## config.mk

```make
export PLATFORM = ihp-sg13g2
export DESIGN_NAME = reg_bus_master
export DESIGN_NICKNAME = d
export VERILOG_FILES = /design/src/rtl/reg_bus_master.sv
export SDC_FILE = /design/constraint.sdc
export NUM_CORES = 1
export LEC_CHECK = 0
export BUFFER_PORTS_ARGS = -buffer_cell sg13g2_buf_4
export CORE_MARGIN = 30
export CORE_UTILIZATION = 50
export CTS_BUF_LIST = sg13g2_buf_2
export CTS_CLUSTER_SIZE = 5
export DETAILED_ROUTE_END_ITERATION = 6
export HOLD_SLACK_MARGIN = 0.12
export PLACE_DENSITY = 0.8
export SYNTH_ARGS = -nofsm -noshare
export SYNTH_HDL_FRONTEND = slang
export SYNTH_SLANG_ARGS = --single-unit
```

## constraint.sdc

```tcl
create_clock -name clk_usb -period 1.27 [get_ports clk_usb]
set_input_delay 0.0635 -clock clk_usb [delete_from_list [all_inputs] [get_ports clk_usb]]
set_output_delay 0.0635 -clock clk_usb [all_outputs]
set_load 0.02 [all_outputs]
```

## src/rtl/reg_bus_master.sv

```systemverilog
// reg_bus_master: host burst command -> byte-serial register bus initiator.
// Ports:
//   clk_usb, reset_i                  clock, sync active-high reset
//   cmd_valid/ready/write/addr/len    burst command (len 0 = no bus activity)
//   wdata/_valid/_ready               write byte stream into the bus
//   rdata/_valid/_ready               read byte stream out of the bus
//   reg_address/bytecnt/datai         bus address, byte index, write data
//   reg_write, reg_read               write strobe, read qualifier
//   reg_datao                         OR of all responders' read data
//   busy                              burst in progress
module reg_bus_master #(
  parameter int pBYTECNT_SIZE = 7,
  parameter int pREAD_LATENCY = 1
) (
  input  logic                     clk_usb,
  input  logic                     reset_i,
  input  logic                     cmd_valid,
  output logic                     cmd_ready,
  input  logic                     cmd_write,
  input  logic [7:0]               cmd_addr,
  input  logic [pBYTECNT_SIZE-1:0] cmd_len,
  input  logic [7:0]               wdata,
  input  logic                     wdata_valid,
  output logic                     wdata_ready,
  output logic [7:0]               rdata,
  output logic                     rdata_valid,
  input  logic                     rdata_ready,
  output logic [7:0]               reg_address,
  output logic [pBYTECNT_SIZE-1:0] reg_bytecnt,
  output logic [7:0]               reg_datai,
  output logic                     reg_write,
  output logic                     reg_read,
  input  logic [7:0]               reg_datao,
  output logic                     busy
);

  typedef enum logic [2:0] {
    S_IDLE,
    S_WR_WAIT,
    S_WR_STROBE,
    S_RD_SETUP,
    S_RD_WAIT,
    S_RD_HOLD,
    S_DONE
  } state_t;

  localparam logic [pBYTECNT_SIZE-1:0] BC_ONE = 1;
  localparam logic [2:0] WAIT_INIT = 3'(pREAD_LATENCY - 1);

  state_t                   state;
  logic [pBYTECNT_SIZE-1:0] len_q;
  logic [2:0]               wait_cnt;
  logic                     last;

  assign last = (reg_bytecnt == len_q - BC_ONE);

  always_ff @(posedge clk_usb) begin
    if (reset_i) begin
      state       <= S_IDLE;
      len_q       <= '0;
      wait_cnt    <= '0;
      cmd_ready   <= 1'b0;
      wdata_ready <= 1'b0;
      rdata       <= '0;
      rdata_valid <= 1'b0;
      reg_address <= '0;
      reg_bytecnt <= '0;
      reg_datai   <= '0;
      reg_write   <= 1'b0;
      reg_read    <= 1'b0;
      busy        <= 1'b0;
    end else begin
      unique case (state)
        S_IDLE: begin
          if (cmd_valid && cmd_ready) begin
            cmd_ready   <= 1'b0;
            busy        <= 1'b1;
            reg_address <= cmd_addr;
            reg_bytecnt <= '0;
            len_q       <= cmd_len;
            if (cmd_len == '0) begin
              state <= S_DONE;
            end else if (cmd_write) begin
              state       <= S_WR_WAIT;
              wdata_ready <= 1'b1;
            end else begin
              state    <= S_RD_SETUP;
              reg_read <= 1'b1;
            end
          end else begin
            // first cycle out of reset
            cmd_ready <= 1'b1;
          end
        end
        S_WR_WAIT: begin
          if (wdata_valid) begin
            reg_datai   <= wdata;
            wdata_ready <= 1'b0;
            reg_write   <= 1'b1;
            state       <= S_WR_STROBE;
          end
        end
        S_WR_STROBE: begin
          reg_write <= 1'b0;
          if (last) begin
            busy  <= 1'b0;
            state <= S_DONE;
          end else begin
            reg_bytecnt <= reg_bytecnt + BC_ONE;
            wdata_ready <= 1'b1;
            state       <= S_WR_WAIT;
          end
        end
        S_RD_SETUP: begin
          wait_cnt <= WAIT_INIT;
          state    <= S_RD_WAIT;
        end
        S_RD_WAIT: begin
          if (wait_cnt == '0) begin
            rdata       <= reg_datao;
            rdata_valid <= 1'b1;
            state       <= S_RD_HOLD;
          end else begin
            wait_cnt <= wait_cnt - 3'd1;
          end
        end
        S_RD_HOLD: begin
          if (rdata_ready) begin
            rdata_valid <= 1'b0;
            if (last) begin
              reg_read <= 1'b0;
              busy     <= 1'b0;
              state    <= S_DONE;
            end else begin
              reg_bytecnt <= reg_bytecnt + BC_ONE;
              state       <= S_RD_SETUP;
            end
          end
        end
        S_DONE: begin
          // zero-length bursts still hold busy until here
          busy      <= 1'b0;
          cmd_ready <= 1'b1;
          state     <= S_IDLE;
        end
        default: state <= S_IDLE;
      endcase
    end
  end

endmodule
```

==> results of run 1 <==
[routing by layer]
metal / global-route usage [%] / up-vias / wire [um]
Metal1: - / 1472 / -
Metal2: 17.95 / 1275 / 7357
Metal3: 9.070 / 49 / 4751
Metal4: 0 / 0 / 144
Metal5: 0 / - / 0
[critical path: cells and delay by family, from the launching register on]
kind / cells / cell delay [ns]
compound gates: 3 / 0.26
buf+inv: 2 / 0.24
flops: 1 / 0.21
simple gates: 2 / 0.30
mux: 1 / 0.16
[cell usage in the layout (no fill, tap or decap), drive strengths merged, types with 5 or more instances in the layout]
master         n
tiehi         50
nor2b          7
nand2         78
a221oi         7
buf          127
dlygate4sd3   35
dfrbpq        50
nor4          11
nor3           5
nand2b        13
a21o           8
nor2          21
o21ai         18
nand3          7
inv           17
a21oi         39
[state kept, by name, summed over array words and instances, names as in the netlist]
name,count
rdata,8
reg_address,8
reg_datai,8
len_q,7
reg_bytecnt,7
state,3
wait_cnt,3
busy,1
cmd_ready,1
rdata_valid,1
reg_read,1
reg_write,1
wdata_ready,1
[per-stage QoR]
| stage | worst slack, ns | cells |
|---|---|---|
| 2_1_floorplan | 0.03020 | 365 |
| 3_3_place_gp | -0.07240 | 468 |
| 3_5_place_dp | -0.08547 | 468 |
| 4_1_cts | -0.01101 | 519 |
| 5_1_grt | -0.09517 | 519 |
| 6_report | -0.02356 | 519 |
[area by class of cell]
cell class	count	area share, %
Clock buffer	9	1.134
Clock inverter	6	0.4537
Inverter	11	0.8319
Multi-Input combinational cell	240	30.53
Sequential cell	50	34.21
Tie cell	50	5.042
Timing Repair Buffer	153	27.80
[power breakdown]
| part | total [uW] | internal, uW | switching [uW] |
|---|---|---|---|
| Clock | 502 | 156 | 347 |
| Combinational | 1100 | 542 | 559 |
| Sequential | 2450 | 2360 | 91.8 |
[worst min path at each step]
stage,from,endpoint,slack (ns)
finish,cmd_valid,busy,0.21
global placement,reset_i,len_q[6],0.22
global route,cmd_valid,busy,0.23
floorplan,cmd_len[0],len_q[0],0.17
detailed placement,reset_i,len_q[6],0.22
CTS,cmd_valid,busy,0.19
[logic make-up after synthesis]
kind of cell           synth area share (%)
AO/OA/AOI/OAI                         15.77
XOR/XNOR                             0.8992
buffers and inverters                 4.047
flip-flops                            50.58
multiplexers                         0.7494
other                                0.1499
AND/OR/NAND/NOR                       27.80
[what timing repair did]
action / CTS / global route
endpoints found under the hold margin: 37 / 0
gates cloned: 0 / 0
setup buffers: 1 / 0
endpoints found under the setup margin: 13 / 23
pin swaps: 3 / 1
hold buffers: 35 / 0
gates resized for setup: 4 / 8
==> results.json, run 1 <==
{
  "status": "complete, but fails checks",
  "violations": "negative setup slack",
  "ys_types": 33,
  "multi_input_area_um2": 2197,
  "core_area_um2": 9253,
  "routabilityCongestion": 0.5287,
  "antenna_found_initial": 0,
  "drv_cap": 0,
  "die_area_um2": 25100,
  "cp_slowest_cell": "dfrbpq_2",
  "crit_fanout": 6,
  "fin_crit_sh_pct": 101.9,
  "io_buffers": 73,
  "setup_viol": 7,
  "ys_top_cells_by_count": "nand2_1 (78), dfrbpq_1 (50), a21oi_1 (39)",
  "rsz0062_at_grt": "true",
  "finish.instance_area_um2": 7198,
  "cts-htree-levels": 3,
  "rr_worst_depth": 8,
  "grt_pass1_wl_um": 18890,
  "startpoint": "len_q[3]",
  "path_cells": "nor4_2 > nor2b_2 > mux2_1 > a221oi_1 > buf_2 > buf_4 > a221oi_1 > o21ai_1",
  "hold_viol_final": 0,
  "drv_fanout": 0,
  "r2r_end": "reg_bytecnt[2]",
  "power.density_nw_per_um2": 562.9,
  "ys_ff_latch": 50,
  "vdd_drop_max_v": 0.005941,
  "clk_path_buf_depth": 2,
  "synth_area_leaders": "dfrbpq_1 (51%), nand2_1 (12%), a21oi_1 (7.3%)",
  "tns_ns": -0.08039,
  "synth_warnings": 1,
  "tightest_slew_ns": 0.3472,
  "static-leakage-power_uw": 0.1833,
  "drive_above_1_share_pct": 20.62,
  "clkLatencyLatePin_ns": 0.26,
  "timing.hold.ws_ns": 0.2146,
  "crit_end": "reg_bytecnt[2]",
  "cp.arrival_ns": 1.43,
  "cts-root-buf": "buf_2",
  "synth_top_area_share_pct": 50.58,
  "area_growth_pct": 48.63,
  "wl_um": 12250,
  "track_usage_pct": 6.499,
  "end_kind": "flip-flop",
  "final_core_util_pct": 77.78,
  "die_x_um": 158.4,
  "drc_errors": 0,
  "cts_sinks": 50,
  "slew_headroom_pct": 86.15,
  "firstDrtPassIters": 4,
  "ios": 74,
  "fin_nets": 552,
  "setup_ws_ns": -0.02356,
  "timing.fmax_ghz": 0.7731,
  "row_count": 25,
  "ys.flop_type": "dfrbpq_1",
  "crit_top_cell": "a221oi_1",
  "detail_route.vias_per_cell": 5.387,
  "finalMaxSlewViolations": 0,
  "dpl.hpwl_um": 9360,
  "critPathKind": "flip-flop to flip-flop",
  "taps": 0,
  "max_stage_delay_ns": 0.21,
  "hold_path_class": "input pin to flip-flop",
  "total_power_uw": 4052,
  "dieHeight_um": 158.4,
  "route.vias.total": 2796,
  "overflow": 0,
  "netlist_instances": 316,
  "critPathLaunchType": "flip-flop",
  "seq_area_um2": 2462,
  "syn_area_per_cell_um2": 15.32,
  "crit_required_ns": 1.41,
  "reg2reg_from": "len_q[3]",
  "synth_area_leader_cell": "dfrbpq_1",
  "diodes": 0,
  "syn_area_um2": 4843,
  "numCtsBuffers": 9,
  "grt_max_degree": 9,
  "cts_tree": "built",
  "wl_per_cell_um": 23.61,
  "drt_iter0_markers": 189,
  "path_clk_slew_ns": 0.08,
  "rrSetupSlack_ns": -0.02,
  "yosys.cell_count.top_type": "nand2_1",
  "grt_pass1_vias": 2828,
  "place_area_um2": 6470,
  "drt.antenna.violating_nets": 0,
  "nFillCells": 401,
  "yosysSeqAreaShare_pct": 50.58,
  "fin_crit_ns": 1.294,
  "hold_depth": 5,
  "skew_ns": 0.01380,
  "start_util_pct": 52.33
}
Note: power is estimated with default switching activity, not from simulation.
==> run 2: changes to the inputs <==
- GPL_ROUTABILITY_DRIVEN: unset -> 0
- SKIP_LAST_GASP: unset -> 1
==> results.json, run 2 (synthesis results as in run 1) <==
{
  "diodes": 0,
  "wl_um": 12300,
  "clk_path_buf_depth": 2,
  "cts_tree": "built",
  "drc_errors": 0,
  "antenna_found_initial": 0,
  "finish.instance_area_um2": 7267,
  "grt_pass1_vias": 2828,
  "numCtsBuffers": 9,
  "static-leakage-power_uw": 0.1805,
  "vdd_drop_max_v": 0.005958,
  "hold_path_class": "input pin to flip-flop",
  "hold_path_startpoint": "cmd_valid",
  "violations": "negative setup slack",
  "critPathLaunchType": "flip-flop",
  "start_util_pct": 52.33,
  "hold_viol_final": 0,
  "cp_slowest_cell": "dfrbpq_2",
  "die_x_um": 158.4,
  "io_buffers": 73,
  "rsz0062_at_grt": "true",
  "whs_endpoint": "busy",
  "cts-htree-levels": 3,
  "rr_worst_depth": 9,
  "cts_sinks": 50,
  "hold_depth": 5,
  "clkLatencyLatePin_ns": 0.27,
  "firstDrtPassIters": 4,
  "status": "complete, but fails checks",
  "fin_crit_sh_pct": 101.5,
  "final_cell_mix": "nand2_1 (77), buf_4 (73), tiehi (50)",
  "setup_ws_ns": -0.01853,
  "skew_ns": 0.01255,
  "setup_viol": 6,
  "biggestRegsByFlops": "rdata x8, reg_address x8, reg_datai x8",
  "timing.fmax_ghz": 0.7761,
  "track_usage_pct": 6.499,
  "ios": 74,
  "reg2reg_from": "len_q[3]",
  "grt_pass1_wl_um": 18890,
  "drv_fanout": 0,
  "drt.antenna.violating_nets": 0,
  "tightest_slew_ns": 0.3519,
  "place_ws_ns": -0.08547,
  "place_area_um2": 6470,
  "wl_per_cell_um": 23.64,
  "route.vias.total": 2826,
  "fin_crit_ns": 1.289,
  "power.density_nw_per_um2": 560.4,
  "drv_cap": 0,
  "drive_above_1_share_pct": 21.35,
  "cts-root-buf": "buf_2",
  "rrSetupSlack_ns": -0.02,
  "grt_max_degree": 9,
  "overflow": 0,
  "row_count": 25,
  "end_kind": "flip-flop",
  "finalMaxSlewViolations": 0,
  "r2r_end": "reg_bytecnt[2]",
  "critPathKind": "flip-flop to flip-flop",
  "die_area_um2": 25100,
  "area_growth_pct": 50.06,
  "crit_fanout": 6,
  "path_clk_slew_ns": 0.08,
  "detail_route.vias_per_cell": 5.435,
  "final_common_cell": "nand2_1",
  "slew_headroom_pct": 85.97,
  "core_area_um2": 9253,
  "max_stage_delay_ns": 0.21,
  "cp.arrival_ns": 1.43,
  "dpl.hpwl_um": 9360,
  "drt_iter0_markers": 210,
  "crit_required_ns": 1.41,
  "fin_nets": 553,
  "path_cells": "nor4_2 > buf_1 > buf_1 > a22oi_1 > a221oi_1 > buf_2 > buf_8 > a221oi_1 > o21ai_1",
  "taps": 0,
  "dieHeight_um": 158.4
}
==> run 2: cell type report <==
cell class / instances / area, um^2
flip-flops and latches: 50 / 2462
multi-input cells: 240 / 2226
repair buffers: 154 / 2041
fillers: 396 / 1987
tie cells: 50 / 362.9
clock buffers: 9 / 81.65
inverters: 11 / 59.88
clock inverters: 6 / 32.66
==> run 2: power by group <==
part | total (uW) | internal [uW] | switching (uW)
Clock | 500 | 156 | 344
Sequential | 2450 | 2360 | 91.6
Combinational | 1120 | 555 | 570
==> run 2: worst max-delay path, delay by kind of cell, from the launching register on <==
family,cells,cell delay (ns)
buffers and inverters,4,0.43
DFF,1,0.21
and+or+nand+nor,1,0.15
AOI/OAI and AO/OA,4,0.37
==> run 2: how the worst max path moves through the flow <==
stage,to,startpoint
floorplan,reg_bytecnt[5],len_q[1]
CTS,reg_bytecnt[2],len_q[1]
detailed placement,state[0],len_q[1]
finish,reg_bytecnt[2],len_q[3]
global placement,state[0],len_q[1]
global route,reg_bytecnt[2],len_q[3]
==> run 2: through the flow <==
step / utilization [%] / setup TNS (ns) / total power (uW) / instances / hold WS, ns
final: 78.53 / -0.06446 / 4072 / 520 / 0.2120
after detailed placement: 69.92 / -0.7770 / 3503 / 468 / 0.2232
after floorplan: - / 0 / 3066 / 365 / 0.1693
after CTS: 77.57 / -0.02370 / 4044 / 519 / 0.1886
after global routing: 78.53 / -0.8480 / 4238 / 520 / 0.2256
after global placement: 69.92 / -0.6197 / 3481 / 468 / 0.2193
==> run 2: what timing repair did <==
item	in CTS	in global routing
cloned	0	0
gates resized for setup	4	15
hold buffers	35	0
setup buffers	1	1
hold endpoints to repair	37	0
setup endpoints to repair	13	23
pin swaps	2	13
==> run 2: metal layers <==
layer	vias to the layer above	global-route usage [%]	part of all wire [%]	routed length (um)
Metal4	0	0	3.2	399
Metal3	70	9.070	39	4746
Metal1	1476	-	-	-
Metal5	-	0	0	0
Metal2	1280	17.95	58	7149
